===== config.mk =====
export PLATFORM = ihp-sg13g2
export DESIGN_NAME = spidergon_switch_allocator
export DESIGN_NICKNAME = d
export VERILOG_FILES = /design/src/rtl/noc_pkg.sv /design/src/rtl/router.sv /design/src/rtl/spidergon_switch_allocator_rr_arbiter.sv /design/src/rtl/spidergon_switch_allocator.sv
export SDC_FILE = /design/constraint.sdc
export NUM_CORES = 1
export LEC_CHECK = 0
export BUFFER_PORTS_ARGS = -buffer_cell sg13g2_buf_2
export CORE_MARGIN = 30
export CORE_UTILIZATION = 30
export CTS_CLUSTER_DIAMETER = 50
export CTS_CLUSTER_SIZE = 6
export DETAILED_ROUTE_END_ITERATION = 8
export PLACE_DENSITY_LB_ADDON = 0.2
export SYNTH_ARGS = -nofsm -noshare
export SYNTH_HDL_FRONTEND = slang
export SYNTH_SLANG_ARGS = --single-unit

===== constraint.sdc =====
create_clock -name clk -period 3.7 [get_ports clk]
set_input_delay 0.37 -clock clk [delete_from_list [all_inputs] [get_ports clk]]
set_output_delay 0.37 -clock clk [all_outputs]
set_load 0.1 [all_outputs]

===== src/rtl/noc_pkg.sv =====
// noc_pkg: shared Spidergon NoC definitions.
//   - direction codes used by the router and as output-port indices
//   - input-port index constants
//   - default ring size (a smaller ring for formal runs)
package noc_pkg;

  localparam int DIRECTION_WIDTH = 2;
  localparam int NUM_PORTS       = 4;

  typedef enum logic [DIRECTION_WIDTH-1:0] {
    ANTI_CLOCKWISE = 2'd0,
    CLOCKWISE      = 2'd1,
    ACROSS         = 2'd2,
    STOP           = 2'd3
  } direction_e;

  // Input port indices
  localparam int IN_LOCAL  = 0;
  localparam int IN_ACW    = 1;
  localparam int IN_CW     = 2;
  localparam int IN_ACROSS = 3;

`ifdef FORMAL
  localparam int DEFAULT_NUM_OF_NODES = 8;
`else
  localparam int DEFAULT_NUM_OF_NODES = 32;
`endif

endpackage


===== src/rtl/router.sv =====
// router: Spidergon shortest-path direction for one flit.
// Ports:
//   current_node  in   this node's ID
//   dest_node     in   destination node of the flit
//   direction     out  ANTI_CLOCKWISE / CLOCKWISE / ACROSS / STOP
module router
  import noc_pkg::*;
#(
  parameter  int NUM_OF_NODES = DEFAULT_NUM_OF_NODES,
  localparam int NODE_W       = $clog2(NUM_OF_NODES)
) (
  input  logic [NODE_W-1:0]          current_node,
  input  logic [NODE_W-1:0]          dest_node,
  output logic [DIRECTION_WIDTH-1:0] direction
);

  localparam logic [NODE_W+1:0] N_X1 = (NODE_W+2)'(NUM_OF_NODES);
  localparam logic [NODE_W+1:0] N_X3 = (NODE_W+2)'(3 * NUM_OF_NODES);

  // Ring size is a power of two, so the subtraction wraps modulo N for free.
  logic [NODE_W-1:0] rel_ad;
  logic [NODE_W+1:0] rel_x4;

  assign rel_ad = dest_node - current_node;
  // Comparing 4*RelAd against N and 3N avoids fractional thresholds.
  assign rel_x4 = {rel_ad, 2'b00};

  always_comb begin
    direction = ACROSS;
    if (rel_x4 == '0) begin
      direction = STOP;
    end else if (rel_x4 <= N_X1) begin
      direction = CLOCKWISE;
    end else if (rel_x4 >= N_X3) begin
      direction = ANTI_CLOCKWISE;
    end
  end

endmodule


===== src/rtl/spidergon_switch_allocator_rr_arbiter.sv =====
// spidergon_rr_arbiter: 4-requester round-robin arbiter for one output port.
// Ports:
//   clk, reset  in   clock, synchronous active-high reset
//   req         in   request per input
//   en          in   output slot can accept a flit this cycle
//   gnt         out  one-hot grant (all zero when disabled or idle)
module spidergon_rr_arbiter (
  input  logic       clk,
  input  logic       reset,
  input  logic [3:0] req,
  input  logic       en,
  output logic [3:0] gnt
);

  // Last granted input; reset to 3 so input 0 is searched first.
  logic [1:0] ptr_q;
  logic [1:0] ptr_d;
  logic [1:0] idx;

  always_comb begin
    gnt   = '0;
    ptr_d = ptr_q;
    idx   = '0;
    // Search ptr+1, ptr+2, ptr+3, ptr; the first requester wins.
    for (int k = 1; k <= 4; k++) begin
      idx = ptr_q + 2'(k);
      if (en && req[idx] && (gnt == '0)) begin
        gnt[idx] = 1'b1;
        ptr_d    = idx;
      end
    end
  end

  always_ff @(posedge clk) begin
    if (reset) begin
      ptr_q <= 2'd3;
    end else begin
      ptr_q <= ptr_d;
    end
  end

endmodule


===== src/rtl/spidergon_switch_allocator.sv =====
// spidergon_switch_allocator: per-node 4x4 switch allocator for the Spidergon NoC.
// Ports:
//   clk, reset    in   clock, synchronous active-high reset
//   current_node  in   static node ID
//   in_valid      in   per input: 0 local, 1 from ACW, 2 from CW, 3 from across
//   in_flit       in   input i at [i*FLIT_W +: FLIT_W], dest in the top NODE_W bits
//   in_ready      out  input i granted this cycle
//   out_valid     out  per direction code: 0 ACW, 1 CW, 2 ACROSS, 3 eject
//   out_flit      out  registered flit per output, same slicing as in_flit
//   out_ready     in   downstream accepts the held flit
module spidergon_switch_allocator
  import noc_pkg::*;
#(
  parameter  int NUM_OF_NODES  = DEFAULT_NUM_OF_NODES,
  parameter  int PAYLOAD_WIDTH = 16,
  localparam int NODE_W        = $clog2(NUM_OF_NODES),
  localparam int FLIT_W        = NODE_W + PAYLOAD_WIDTH
) (
  input  logic                  clk,
  input  logic                  reset,
  input  logic [NODE_W-1:0]     current_node,
  input  logic [3:0]            in_valid,
  input  logic [4*FLIT_W-1:0]   in_flit,
  output logic [3:0]            in_ready,
  output logic [3:0]            out_valid,
  output logic [4*FLIT_W-1:0]   out_flit,
  input  logic [3:0]            out_ready
);

  logic [3:0][FLIT_W-1:0]          in_flit_a;
  logic [3:0][DIRECTION_WIDTH-1:0] dir;
  logic [3:0][3:0]                 req;   // req[o][i]
  logic [3:0][3:0]                 gnt;   // gnt[o][i], one-hot per output
  logic [3:0]                      arb_en;

  logic [3:0]             out_valid_q, out_valid_d;
  logic [3:0][FLIT_W-1:0] out_flit_q,  out_flit_d;

  assign in_flit_a = in_flit;

  for (genvar i = 0; i < NUM_PORTS; i++) begin : g_route
    router #(.NUM_OF_NODES(NUM_OF_NODES)) u_router (
      .current_node (current_node),
      .dest_node    (in_flit_a[i][FLIT_W-1 -: NODE_W]),
      .direction    (dir[i])
    );
  end

  // Each input requests only the output its router picked.
  always_comb begin
    req = '0;
    for (int o = 0; o < NUM_PORTS; o++) begin
      for (int i = 0; i < NUM_PORTS; i++) begin
        req[o][i] = in_valid[i] && (dir[i] == DIRECTION_WIDTH'(o));
      end
    end
  end

  // A slot is free when empty or when its occupant leaves this cycle.
  // Reset blocks all grants so in_ready stays low while reset is high.
  assign arb_en = (~out_valid_q | out_ready) & {4{~reset}};

  for (genvar o = 0; o < NUM_PORTS; o++) begin : g_arb
    spidergon_rr_arbiter u_arb (
      .clk   (clk),
      .reset (reset),
      .req   (req[o]),
      .en    (arb_en[o]),
      .gnt   (gnt[o])
    );
  end

  always_comb begin
    in_ready = '0;
    for (int o = 0; o < NUM_PORTS; o++) begin
      in_ready = in_ready | gnt[o];
    end
  end

  // Grant loads the slot (replacing a departing flit with no bubble);
  // otherwise a ready downstream empties it.
  always_comb begin
    out_valid_d = out_valid_q;
    out_flit_d  = out_flit_q;
    for (int o = 0; o < NUM_PORTS; o++) begin
      if (gnt[o] != '0) begin
        out_valid_d[o] = 1'b1;
        for (int i = 0; i < NUM_PORTS; i++) begin
          if (gnt[o][i]) begin
            out_flit_d[o] = in_flit_a[i];
          end
        end
      end else if (out_ready[o]) begin
        out_valid_d[o] = 1'b0;
      end
    end
  end

  always_ff @(posedge clk) begin
    if (reset) begin
      out_valid_q <= '0;
      out_flit_q  <= '0;
    end else begin
      out_valid_q <= out_valid_d;
      out_flit_q  <= out_flit_d;
    end
  end

  assign out_valid = out_valid_q;
  assign out_flit  = out_flit_q;

endmodule


==> Implementation_results.wiki, run 1 <==
{| class="wikitable"
! Metric !! Value
|-
| Clock sink total || 96
|-
| Flip-flop and latch count after synthesis || 96
|-
| Arr. time, crit path || approximately 3100 ps
|-
| Worst skew pair latency || 310 ps
|-
| Most area-consuming cells after synthesis || dfrbpq_1 26%, mux2_1 9.1%, a221oi_1 7.6%, o21ai_1 7.1%, a21oi_1 4.6%
|-
| Actual slew at the worst max-slew pin || roughly 540 ps
|-
| Leak || 2465 nW
|-
| Hold buffer count at CTS || 0
|-
| Height of the die || roughly 300 microns
|-
| Slowest stage delay, CP || 270 ps
|-
| Horizontal die dimension || 303.5 microns
|-
| Sequential share of the synthesized area || 0.2644
|-
| Detailed-route wire length per cell || 37.99 microns
|-
| Routed Wire Length || roughly 61000 microns
|-
| Cell Area, Synth || 17790 sq um
|-
| Violated checks || fanout limit
|-
| Max H-tree Level || 4
|-
| Maximum fanout along the worst path || 7
|-
| Share of final-layout standard cells stronger than drive strength 1 || 0.1529
|-
| Nature of the critical path endpoint || output pin
|-
| DRC errors left || 0
|-
| Internal power || 0.003186 W
|-
| Cts repair resizes || 0
|-
| Post-Route Skew || roughly 6.3 ps
|-
| Maximum Capacitance Violations || 0
|-
| Max clock buf depth || 2
|-
| Placed cell count || 1580
|-
| # IOs || around 190
|-
| Core region area || between 50000 and 60000 sq um
|-
| Worst VDD drop || 4067 uV
|-
| Die footprint || 92120 sq um
|-
| Top-area cell type share of the netlist area || 0.2644
|-
| Critical Path RT || 3330 ps
|-
| Source of the worst hold timing path || in_flit[71]
|-
| Type of the setup path with the least slack || in2out
|-
| Post-route non-filler standard cell count || 1602
|-
| Number of distinct standard cells referenced by the synthesized netlist || 38
|-
| Slew margin rel. || 0.7843
|-
| Synth area leader || dfrbpq_1
|-
| Vias in the first global route || 11020
|-
| Number of nets with antenna violations after routing || 0
|-
| Clock Root Buffer || buf_8
|-
| Worst hold path class || in2reg
|-
| Register cell area after layout || 4703 sq um
|-
| Summed negative setup slack over all endpoints || 0 ps
|-
| Final HPWL from detailed placement || 50190 microns
|-
| Total length of routed Metal3 wires || 28990 microns
|-
| Final number of hold-violating endpoints || 0
|-
| Post-route minimum period || 3448 ps
|-
| Final setup violation count || 0
|-
| Power spent charging and discharging nets || between 0.002 and 0.0025 W
|-
| Startpoint types || input port
|-
| Final slew viol count || 0
|-
| Metal4 wirelength from detailed routing || around 2900 microns
|-
| Sw Ratio || 0.4272
|-
| Clock share of power || 0.181
|-
| Power density over the cells || 272.7 nW/um^2
|-
| Worst flop-to-flop path startpoint || g_arb[2].u_arb.ptr_q[0]$_SDFFE_PP1P_
|-
| Gate count of the mapped netlist || about 1300
|-
| Floorplan row count || 64
|-
| Reg2Reg Depth || 14
|-
| Worst-path clk slew || approximately 30 ps
|-
| Critical path's slowest cell || xnor2_1
|-
| Avg Cell Area, Syn || 13.65 sq um
|-
| YS warnings || 1
|-
| Number of nets in the layout || about 1700
|-
| Area taken by multi-input logic gates || 11010 sq um
|-
| Total congestion overflow after global routing || 0
|-
| Number of search-and-repair iterations in the first detailed-routing pass || 5
|-
| Iteration-0 DRC count of the detailed router || 783
|-
| Number of tap cells added at floorplan || 0
|-
| Critical path cell sequence || buf_2, xnor2_1, buf_1, nand4_1, a221oi_1, nor3_1, buf_1, a221oi_1, nand3b_1, o21ai_1, nand3_1, nand2_1, nor3_1, nand2_1, buf_16
|-
| Count of cells along the worst hold path || 3
|-
| Terminating pin of the worst hold path || out_flit[8]$_SDFFE_PP0P_
|-
| Maximum frequency from static timing analysis || 290.0 MHz
|-
| Combinational power share || 0.483
|-
| # Post-CTS Setup Buffers || 0
|-
| Detailed-route vias per instance || 6.876
|-
| Portion of the clock cycle consumed by the worst path in the final layout || 0.9319
|-
| Number of CTS-inserted buffers || 17
|-
| Total via count in the routed design || 11020
|-
| Wire length of the first global-routing pass || 87470 microns
|-
| Fill cell total of the finished layout || 4001
|-
| Setup repair after global routing missed its margin || false
|-
| Worst reg2reg endpoint || out_flit[46]$_SDFFE_PP0P_
|-
| Metal2 Routed Length || 28830 microns
|-
| Area growth from synthesis to final layout || 14.77%
|-
| Number of max-fanout violations in the final report || 1
|-
| Port-buffer cells || 190
|-
| CTS tree || done
|-
| Tot GR Track Use || 0.08455
|-
| Final weighted congestion in routability-driven placement || 0.5606
|-
| Maximum number of pins on one net before global-route repair || 17
|-
| Outcome || complete, but fails checks
|-
| Number of antenna violations at the first check in global routing || 0
|-
| Sequential share of power || 0.336
|-
| Number of antenna diodes || 0
|-
| Setup slack of the worst register-to-register path || 1060 ps
|-
| Initial cell density of the core || 0.3027
|}
==> power groups by stage <==
stage / clock [W] / combinational [W] / sequential, W
after detailed placement: 0 / 0.00269 / 0.00189
after global placement: 0 / 0.00269 / 0.00189
after floorplan: 0 / 0.00127 / 0.00262
after global routing: 0.00107 / 0.00287 / 0.00189
after CTS: 0.00103 / 0.00269 / 0.00188
final: 0.00101 / 0.00269 / 0.00187
==> worst max-delay path by stage <==
stage,startpoint,cells after the start,end
finish,current_node[4],15,in_ready[2]
global route,current_node[1],15,in_ready[3]
CTS,current_node[1],14,in_ready[2]
detailed placement,current_node[1],14,in_ready[2]
global placement,current_node[4],14,in_ready[2]
floorplan,in_flit[17],16,in_ready[1]
==> cell usage after synthesis, drive strengths merged <==
| library cell | n |
|---|---|
| or2 | 11 |
| nand2 | 103 |
| nand4 | 14 |
| or4 | 16 |
| or3 | 13 |
| inv | 48 |
| xor2 | 7 |
| mux4 | 5 |
| nand2b | 52 |
| a22oi | 33 |
| tiehi | 1 |
| mux2 | 89 |
| and2 | 44 |
| nor2b | 34 |
| buf | 156 |
| nand3 | 36 |
| nor2 | 52 |
| nand3b | 16 |
| xnor2 | 7 |
| and3 | 14 |
| a221oi | 93 |
| a21o | 26 |
| o21ai | 140 |
| nor3 | 51 |
| a21oi | 95 |
| and4 | 5 |
| dfrbpq | 96 |
| nor4 | 46 |
==> placed cells by master, fill, tap and decap left out, types with 11 or more instances in the layout <==
master,count
nand2_1,103
nand4_1,14
nand3_1,36
a22oi_1,33
tiehi,96
and2_1,44
a221oi_1,93
nor4_1,41
mux2_1,89
inv_1,48
and3_1,14
nand2b_1,49
o21ai_1,140
dfrbpq_1,96
buf_1,136
a21o_1,26
or4_1,16
buf_16,18
a21oi_1,91
nor2_1,48
nor3_1,48
or2_1,11
buf_2,200
nand3b_1,16
nor2b_1,32
or3_1,13
==> state kept, by name (all words and copies together), names as in the netlist <==
signal / cells
out_valid: 4
out_flit: 84
g_arb.u_arb.ptr_q: 8
==> per-stage QoR <==
| stage | hold slack (ps) | power, W | setup WS, ps | utilization | cell area (sq um) |
|---|---|---|---|---|---|
| final | 270.4 | 0.005567 | 251.9 | 0.3475 | 20420 |
| after global routing | 246.5 | 0.005836 | 1.587 | 0.3475 | 20420 |
| after CTS | 233.2 | 0.005599 | 191.3 | 0.3468 | 20380 |
| after detailed placement | 296.6 | 0.004575 | 194.4 | 0.3341 | 19630 |
| after global placement | 296.8 | 0.004577 | 136.2 | 0.3341 | 19630 |
| after floorplan | 474.8 | 0.003890 | 691.9 | - | 18480 |
==> logic make-up (layout without fill, tap and decap cells) <==
kind of cell	after synthesis	after routing	synth area share
muxes	94	94	0.1015
buffers and inverters	204	408	0.1161
AOI/OAI and AO/OA	387	387	0.2357
DFF	96	96	0.2644
and+or+nand+nor	507	507	0.2705
xor gates and xnor gates	14	14	0.01142
other	1	96	0.0004080
==> final cells by class <==
cell class | count | area share
multi-input cells | 1002 | 0.5395
clock buffers | 17 | 0.03670
inverters | 48 | 0.01280
flip-flops and latches | 96 | 0.2304
repair buffers | 343 | 0.1466
tie cells | 96 | 0.03413
==> layer usage <==
metal	vias up	part of all wire	track usage
Metal2	5257	0.47	0.1954
Metal5	-	0.0013	0.0003314
Metal4	6	0.048	0.002846
Metal3	404	0.48	0.1446
Metal1	5348	-	-
==> worst max-delay path, delay by kind of cell <==
family	cells	cell delay (ps)
AOI/OAI and AO/OA	3	540
xor gates and xnor gates	1	270
buffers and inverters	4	620
and+or+nand+nor	7	1270
(Power assumes the default switching activity.)
==> run 2: changes to the inputs <==
- ABC_AREA: not set -> 1
==> run 2 against run 1 <==
- the flow still finishes with violations (fanout limit)
- power increased by 64%
- first-iteration DRC count decreased by 3.7%
- worst hold slack improved by 17 ps
- highest routed layer unchanged
- critical path type unchanged
- critical endpoint is now in_ready[1]
- largest cell class unchanged
- cell area decreased by 2.8%
==> Implementation_results.wiki, run 2 <==
{| class="wikitable"
! Metric !! Value
|-
| Detailed-route vias per instance || 6.002 (was 6.876)
|-
| Max H-tree Level || 4 (unchanged)
|-
| # IOs || 191 (unchanged)
|-
| Arr. time, crit path || 3030 ps (was 3080 ps)
|-
| Final slew viol count || 0 (unchanged)
|-
| YS warnings || 1 (unchanged)
|-
| Clock sink total || 96 (unchanged)
|-
| Avg Cell Area, Syn || 11.25 sq um (was 13.65 sq um)
|-
| Post-route non-filler standard cell count || 1823 (was 1602)
|-
| Violated checks || fanout limit (unchanged)
|-
| Iteration-0 DRC count of the detailed router || 754 (was 783)
|-
| Number of distinct standard cells referenced by the synthesized netlist || 31 (was 38)
|-
| Maximum frequency from static timing analysis || 294.3 MHz (was 290.0 MHz)
|-
| Top_reg_cell synth || dfrbpq_1 (unchanged)
|-
| Worst slack, placed || 44.20 ps (was 194.4 ps)
|-
| Most frequent cells after synthesis || 383 x nand2_1, 223 x a21oi_1, 193 x nand3_1 (was 140 x o21ai_1, 103 x nand2_1, 96 x dfrbpq_1)
|-
| Maximum fanout along the worst path || 8 (was 7)
|-
| Power spent charging and discharging nets || 0.004726 W (was 0.002378 W)
|-
| Top-area cell type share of the netlist area || 0.2759 (was 0.2644)
|-
| Worst skew pair latency || 320 ps (was 310 ps)
|-
| Number of antenna diodes || 0 (unchanged)
|-
| Sequential share of power || 0.223 (was 0.336)
|-
| Most Crowded Layer GR || Metal2 (unchanged)
|-
| Number of flip-flops in the largest register || 84 (unchanged)
|-
| Slew margin rel. || 0.8784 (was 0.7843)
|-
| Library cell with the highest instance count after synthesis || nand2_1 (was o21ai_1)
|-
| Final number of hold-violating endpoints || 0 (unchanged)
|-
| Tot GR Track Use || 0.08254 (was 0.08455)
|-
| Min Hold Slack || 287.9 ps (was 270.4 ps)
|-
| Startpoint types || input port (unchanged)
|-
| GRT Metal4 Usage || 0.003054 (was 0.002846)
|-
| Height of the die || 298.4 microns (was 303.5 microns)
|-
| Wire length of the first global-routing pass || 81990 microns (was 87470 microns)
|-
| Post-route minimum period || 3398 ps (was 3448 ps)
|-
| Maximum number of pins on one net before global-route repair || 17 (unchanged)
|-
| # Post-CTS Setup Buffers || 0 (unchanged)
|-
| Vias in the first global route || 10970 (was 11020)
|-
| Hold buffer count at CTS || 0 (unchanged)
|-
| Most frequent cells in the layout || 383 x nand2_1, 223 x a21oi_1, 193 x nand3_1 (was 200 x buf_2, 140 x o21ai_1, 136 x buf_1)
|-
| Worst setup margin || 301.6 ps (was 251.9 ps)
|-
| Post-Route Skew || 11.40 ps (was 6.329 ps)
|-
| Portion of the clock cycle consumed by the worst path in the final layout || 0.9185 (was 0.9319)
|-
| Fin area || 19840 sq um (was 20420 sq um)
|-
| Most area-consuming cells after synthesis || dfrbpq_1 28%, nand2_1 16%, a21oi_1 12%, nand3_1 10%, nor2_1 5.0% (was dfrbpq_1 26%, mux2_1 9.1%, a221oi_1 7.6%, o21ai_1 7.1%, a21oi_1 4.6%)
|-
| Horizontal die dimension || 298.4 microns (was 303.5 microns)
|-
| Worst hold path class || in2reg (unchanged)
|-
| Number of tap cells added at floorplan || 0 (unchanged)
|-
| Number of nets in the layout || 1924 (was 1703)
|-
| Clock share of power || 0.109 (was 0.181)
|-
| Placed cell count || 1806 (was 1580)
|-
| Routed Wire Length || 57050 microns (was 60850 microns)
|-
| Detailed-route wire length per cell || 31.29 microns (was 37.99 microns)
|-
| Core region area || 55800 sq um (was 58760 sq um)
|-
| Number of search-and-repair iterations in the first detailed-routing pass || 5 (unchanged)
|-
| Internal power || 0.004398 W (was 0.003186 W)
|-
| Number of CTS-inserted buffers || 17 (unchanged)
|-
| Worst-path clk slew || 30 ps (about the same)
|-
| Number of antenna violations at the first check in global routing || 0 (unchanged)
|-
| Flip-flop and latch count after synthesis || 96 (unchanged)
|-
| Maximum Capacitance Violations || 0 (unchanged)
|-
| Setup repair after global routing missed its margin || false (unchanged)
|-
| Sw Ratio || 0.5179 (was 0.4272)
|-
| Combinational power share || 0.668 (was 0.483)
|-
| Clock Root Buffer || buf_8 (unchanged)
|-
| Initial cell density of the core || 0.3055 (was 0.3027)
|-
| Most common cell after layout, fill and taps aside || nand2_1 (was buf_2)
|-
| Area growth from synthesis to final layout || 16.36% (was 14.77%)
|-
| Leak || 2307 nW (was 2465 nW)
|-
| Die footprint || 89020 sq um (was 92120 sq um)
|-
| Cts repair resizes || 0 (unchanged)
|-
| Sequential share of the synthesized area || 0.2759 (was 0.2644)
|-
| Total congestion overflow after global routing || 0 (unchanged)
|-
| Share of final-layout standard cells stronger than drive strength 1 || 0.1640 (was 0.1529)
|-
| Actual slew at the worst max-slew pin || 304.8 ps (was 540.8 ps)
|-
| Worst VDD drop || 7387 uV (was 4067 uV)
|-
| Grt Metal3 use || 0.1381 (was 0.1446)
|-
| Floorplan row count || 62 (was 64)
|-
| Synth area leader || dfrbpq_1 (unchanged)
|-
| Final HPWL from detailed placement || 48610 microns (was 50190 microns)
|-
| Critical Path RT || 3330 ps (about the same)
|-
| Placed Instance Area || 19090 sq um (was 19630 sq um)
|-
| Outcome || complete, but fails checks (unchanged)
|-
| Summed negative setup slack over all endpoints || 0 ps (unchanged)
|-
| Final weighted congestion in routability-driven placement || 0.5275 (was 0.5606)
|-
| Total via count in the routed design || 10940 (was 11020)
|-
| GR Util Metal2 || 0.1933 (was 0.1954)
|-
| Number of nets with antenna violations after routing || 0 (unchanged)
|-
| DRC errors left || 0 (unchanged)
|-
| Cell Area, Synth || 17050 sq um (was 17790 sq um)
|-
| Final setup violation count || 0 (unchanged)
|-
| Type of the setup path with the least slack || in2out (unchanged)
|-
| Number of max-fanout violations in the final report || 1 (unchanged)
|-
| Max clock buf depth || 2 (unchanged)
|-
| Nature of the critical path endpoint || output pin (unchanged)
|-
| Gate count of the mapped netlist || 1515 (was 1303)
|-
| Power density over the cells || 460.1 nW/um^2 (was 272.7 nW/um^2)
|-
| CTS tree || done (unchanged)
|-
| Port-buffer cells || 190 (unchanged)
|}
[run 2: critical path, stage by stage]
cell and delay, ps:
buf_2 130, inv_4 60, nand2_1 40, nand2_1 50, nand2_1 50, nand2_1 70
nand2_2 50, and2_1 120, nand3_1 140, nor2b_1 160, o21ai_1 120, nand2b_1 70
nand2_2 70, nand2_2 40, a21oi_2 40, o21ai_1 150, nand2_1 140, o21ai_1 210
nor2_2 110, nand2_2 60, nor2b_2 60, nand2_2 90, nand2_2 180, or4_1 310
buf_16 130
[run 2: through the flow]
stage	total power, W	utilization
floorplan	0.006703	-
global placement	0.008084	0.3421
detailed placement	0.008115	0.3421
CTS	0.009150	0.3555
global route	0.009816	0.3555
finish	0.009126	0.3555
[run 2: power groups by stage]
stage / Combinational, W / Clock, W / Sequential [W]
floorplan: 0.00380 / 0 / 0.00291
global placement: 0.00604 / 0 / 0.00205
detailed placement: 0.00606 / 0 / 0.00205
CTS: 0.00609 / 0.00102 / 0.00204
global route: 0.00669 / 0.00106 / 0.00206
finish: 0.00609 / 0.000997 / 0.00204
[run 2: path summary, 6_finish.rpt]
path	from	endpoint	slack (ps)	cells after the start
setup / recovery	current_node[1]	in_ready[1]	300	25
hold / removal	out_ready[1]	out_valid[1]$_SDFFE_PP0P_	290	3
setup reg to reg	g_arb[0].u_arb.ptr_q[1]$_SDFFE_PP1P_	out_flit[11]$_SDFFE_PP0P_	690	22
hold reg to reg	out_flit[55]$_SDFFE_PP0P_	out_flit[55]$_SDFFE_PP0P_	300	2
[run 2: kinds of logic after synthesis]
family	Yosys count	synth area share
xor+xnor	14	0.01192
compound gates	337	0.1874
buf+inv	223	0.1168
other cells	1	0.0004258
flops	96	0.2759
simple gates	844	0.4076
[run 2: final cells by class]
class | count | area, sq um
tie | 96 | 696.7
clock buffer | 17 | 749.3
multi-input combinational | 1195 | 10350
fill | 3874 | 35960
inverter | 101 | 578.8
sequential | 96 | 4703
timing repair buffer | 318 | 2762
[run 2: layer usage]
metal	routed length (microns)	up-vias
Metal1	-	5576
Metal4	2707	9
Metal2	27920	4961
Metal5	273	-
Metal3	26150	395
==> run 3: changes to the inputs <==
--- a/constraint.sdc
+++ b/constraint.sdc
@@ -3,2 +3,2 @@
 set_output_delay 0.37 -clock clk [all_outputs]
-set_load 0.1 [all_outputs]
+set_load 0.005 [all_outputs]
==> run 3 against run 2 <==
- the run still ends with fanout limit unresolved
- cell area did not move
- critical path depth fell by 2
- via count grew 0.87%
- power fell by 13%
- global-route usage is 0.096 points higher
- flip-flop and latch count unchanged
- routed wire length up 1.4%
- clock skew fell by 0.79 ps
- clock-buffer cell count is the same
- register-to-register slack improved by 40 ps
==> Implementation_results.wiki, run 3 (synthesized netlist as in run 2, its figures left out) <==
{| class="wikitable"
! Metric !! Value
|-
| Worst skew pair latency || 310 ps (was 320 ps)
|-
| Setup repair after global routing missed its margin || false (unchanged)
|-
| Clock share of power || 0.126 (was 0.109)
|-
| Tot GR Track Use || 0.08351 (was 0.08254)
|-
| Arr. time, crit path || 3020 ps (was 3030 ps)
|-
| Iteration-0 DRC count of the detailed router || 790 (was 754)
|-
| Number of antenna diodes || 0 (unchanged)
|-
| Crit path buffers/inverters || 3 (unchanged)
|-
| Number of antenna violations at the first check in global routing || 0 (unchanged)
|-
| Largest delay contributor family on the critical path || simple AND/OR/NAND/NOR gates (unchanged)
|-
| Height of the die || 298.4 microns (unchanged)
|-
| Power density over the cells || 401.7 nW/um^2 (was 460.1 nW/um^2)
|-
| Register cell area after layout || 4703 sq um (unchanged)
|-
| Worst-path clk slew || 30 ps (about the same)
|-
| Source of the worst hold timing path || reset (was out_ready[1])
|-
| # IOs || 191 (unchanged)
|-
| Number of flip-flops in the largest register || 84 (unchanged)
|-
| Power spent charging and discharging nets || 0.003670 W (was 0.004726 W)
|-
| Worst VDD drop || 12540 uV (was 7387 uV)
|-
| Slowest stage delay, CP || 230 ps (was 310 ps)
|-
| Clock Root Buffer || buf_8 (unchanged)
|-
| Number of CTS-inserted buffers || 17 (unchanged)
|-
| Final number of hold-violating endpoints || 0 (unchanged)
|-
| Final slew viol count || 0 (unchanged)
|-
| Slew margin rel. || 0.8532 (was 0.8784)
|-
| Worst hold path class || in2reg (unchanged)
|-
| Final weighted congestion in routability-driven placement || 0.5285 (was 0.5275)
|-
| Max H-tree Level || 4 (unchanged)
|-
| Area growth from synthesis to final layout || 16.36% (unchanged)
|-
| Area taken by multi-input logic gates || 10360 sq um (was 10350 sq um)
|-
| Final HPWL from detailed placement || 49170 microns (was 48610 microns)
|-
| Maximum Capacitance Violations || 0 (unchanged)
|-
| Die footprint || 89020 sq um (unchanged)
|-
| Port-buffer cells || 190 (unchanged)
|-
| Portion of the clock cycle consumed by the worst path in the final layout || 0.9163 (was 0.9185)
|-
| Floorplan row count || 62 (unchanged)
|-
| Critical path's slowest cell || o21ai_1 (was or4_1)
|-
| Number of nets in the layout || 1933 (was 1924)
|-
| Post-Route Skew || 10.61 ps (was 11.40 ps)
|-
| Detailed-route vias per instance || 6.024 (was 6.002)
|-
| Wire length of the first global-routing pass || 82920 microns (was 81990 microns)
|-
| Routed Wire Length || 57860 microns (was 57050 microns)
|-
| Summed negative setup slack over all endpoints || 0 ps (unchanged)
|-
| Number of nets with antenna violations after routing || 0 (unchanged)
|-
| Vias in the first global route || 11040 (was 10970)
|-
| Combinational power share || 0.619 (was 0.668)
|-
| Detailed-route wire length per cell || 31.58 microns (was 31.29 microns)
|-
| Clock sink total || 96 (unchanged)
|-
| Critical path cell sequence || buf_2, xnor2_1, nand2_1, nand2_2, xor2_1, nand3_1, nor2_1, o21ai_1, nand2_1, nand2_2, nand2_2, a21oi_2, o21ai_1, nand2_1, o21ai_1, nor2_2, nand2_2, nor2b_2, nand2_1, nand2b_2, inv_1, nand4_1, buf_2
|-
| Actual slew at the worst max-slew pin || 368.2 ps (was 304.8 ps)
|-
| Core region area || 55800 sq um (unchanged)
|-
| Hold buffer count at CTS || 0 (unchanged)
|-
| Horizontal die dimension || 298.4 microns (unchanged)
|-
| Maximum frequency from static timing analysis || 294.9 MHz (was 294.3 MHz)
|-
| Nature of the critical path endpoint || output pin (unchanged)
|-
| Post-route minimum period || 3390 ps (was 3398 ps)
|-
| Leak || 2295 nW (was 2307 nW)
|-
| CTS tree || done (unchanged)
|-
| Fin area || 19840 sq um (unchanged)
|-
| Total congestion overflow after global routing || 0 (unchanged)
|-
| Type of the setup path with the least slack || in2out (unchanged)
|-
| Total via count in the routed design || 11040 (was 10940)
|-
| Share of final-layout standard cells stronger than drive strength 1 || 0.1654 (was 0.1640)
|-
| Internal power || 0.004295 W (was 0.004398 W)
|-
| Number of max-fanout violations in the final report || 1 (unchanged)
|-
| Maximum number of pins on one net before global-route repair || 17 (unchanged)
|-
| Placed Instance Area || 19070 sq um (was 19090 sq um)
|-
| Most frequent cells in the layout || 382 x nand2_1, 222 x a21oi_1, 193 x nand3_1, 193 x buf_2, 132 x buf_1 (was 383 x nand2_1, 223 x a21oi_1, 193 x nand3_1)
|-
| Initial cell density of the core || 0.3055 (unchanged)
|-
| Violated checks || fanout limit (unchanged)
|-
| DRC errors left || 0 (unchanged)
|-
| Most common cell after layout, fill and taps aside || nand2_1 (unchanged)
|-
| Worst slack, placed || -29.91 ps (was 44.20 ps)
|-
| Max clock buf depth || 2 (unchanged)
|-
| Number of search-and-repair iterations in the first detailed-routing pass || 5 (unchanged)
|-
| Final setup violation count || 0 (unchanged)
|-
| # Post-CTS Setup Buffers || 0 (unchanged)
|-
| Startpoint types || input port (unchanged)
|-
| Startpoint of the most critical setup path || current_node[1] (unchanged)
|-
| Worst flop-to-flop path startpoint || g_arb[0].u_arb.ptr_q[1]$_SDFFE_PP1P_ (unchanged)
|-
| Worst setup margin || 309.5 ps (was 301.6 ps)
|-
| Cts repair resizes || 0 (unchanged)
|-
| Maximum fanout along the worst path || 8 (unchanged)
|-
| Sequential share of power || 0.256 (was 0.223)
|-
| Outcome || complete, but fails checks (unchanged)
|-
| Sw Ratio || 0.4607 (was 0.5179)
|-
| Fill cell total of the finished layout || 3919 (was 3874)
|-
| Critical Path RT || 3330 ps (about the same)
|-
| Number of tap cells added at floorplan || 0 (unchanged)
|}
## run 3: cell count changes in the layout (fill, tap and decap cells not counted), sizes merged
cell,change
buf,+9
## run 3: worst reg2reg max path, stage by stage (launching register included)
cell      delay [ps]
dfrbpq_1         260
inv_1            100
nor2_1           240
nor2_1           100
nand2_1           60
nand2_2           60
nand2_2           40
a21oi_2           40
o21ai_1          150
nand2_1          150
o21ai_1          230
nor2_2           110
nand2_2           60
nor2b_2           70
nand2_1           60
nand2b_2         160
nor2_2           270
nand2_2          270
buf_1            200
o21ai_1          150
a21oi_1           50
## run 3: stage by stage
| step | hold WS, ps | total power [W] | std cells | utilization |
|---|---|---|---|---|
| after floorplan | 286.4 | 0.005601 | 1610 | - |
| after global placement | 293.9 | 0.006936 | 1815 | 0.3418 |
| after detailed placement | 294.5 | 0.006956 | 1815 | 0.3418 |
| after CTS | 224.5 | 0.007993 | 1832 | 0.3552 |
| after global routing | 225.0 | 0.008659 | 1832 | 0.3555 |
| final | 258.2 | 0.007968 | 1832 | 0.3555 |
## run 3: power by group through the flow
stage	clock (W)	sequential, W	combinational (W)
final	0.00100	0.00204	0.00493
after CTS	0.00102	0.00204	0.00493
after floorplan	0	0.00201	0.00359
after global placement	0	0.00205	0.00489
after global routing	0.00106	0.00206	0.00554
after detailed placement	0	0.00205	0.00490
## run 3: layout make-up
| type | count | area share |
|---|---|---|
| multi-input cells | 1195 | 0.5223 |
| flip-flops and latches | 96 | 0.2371 |
| repair buffers | 327 | 0.1385 |
| clock buffers | 17 | 0.03778 |
| tie cells | 96 | 0.03513 |
| inverters | 101 | 0.02918 |
## run 3: worst paths after layout
kind / end / slack [ps] / depth (start not counted)
worst max-delay path: in_ready[3] / 310 / 23
worst min-delay path: out_flit[74]$_SDFFE_PP0P_ / 260 / 2
worst max register to register: out_flit[19]$_SDFFE_PP0P_ / 730 / 20
worst min register to register: out_flit[39]$_SDFFE_PP0P_ / 300 / 2
## run 3: per-layer routing
metal,share of wire,routed length (microns),global-route usage
Metal4,0.053,3086,0.002863
Metal5,0.0016,95,0
Metal2,0.49,28180,0.1971
Metal3,0.46,26500,0.1398
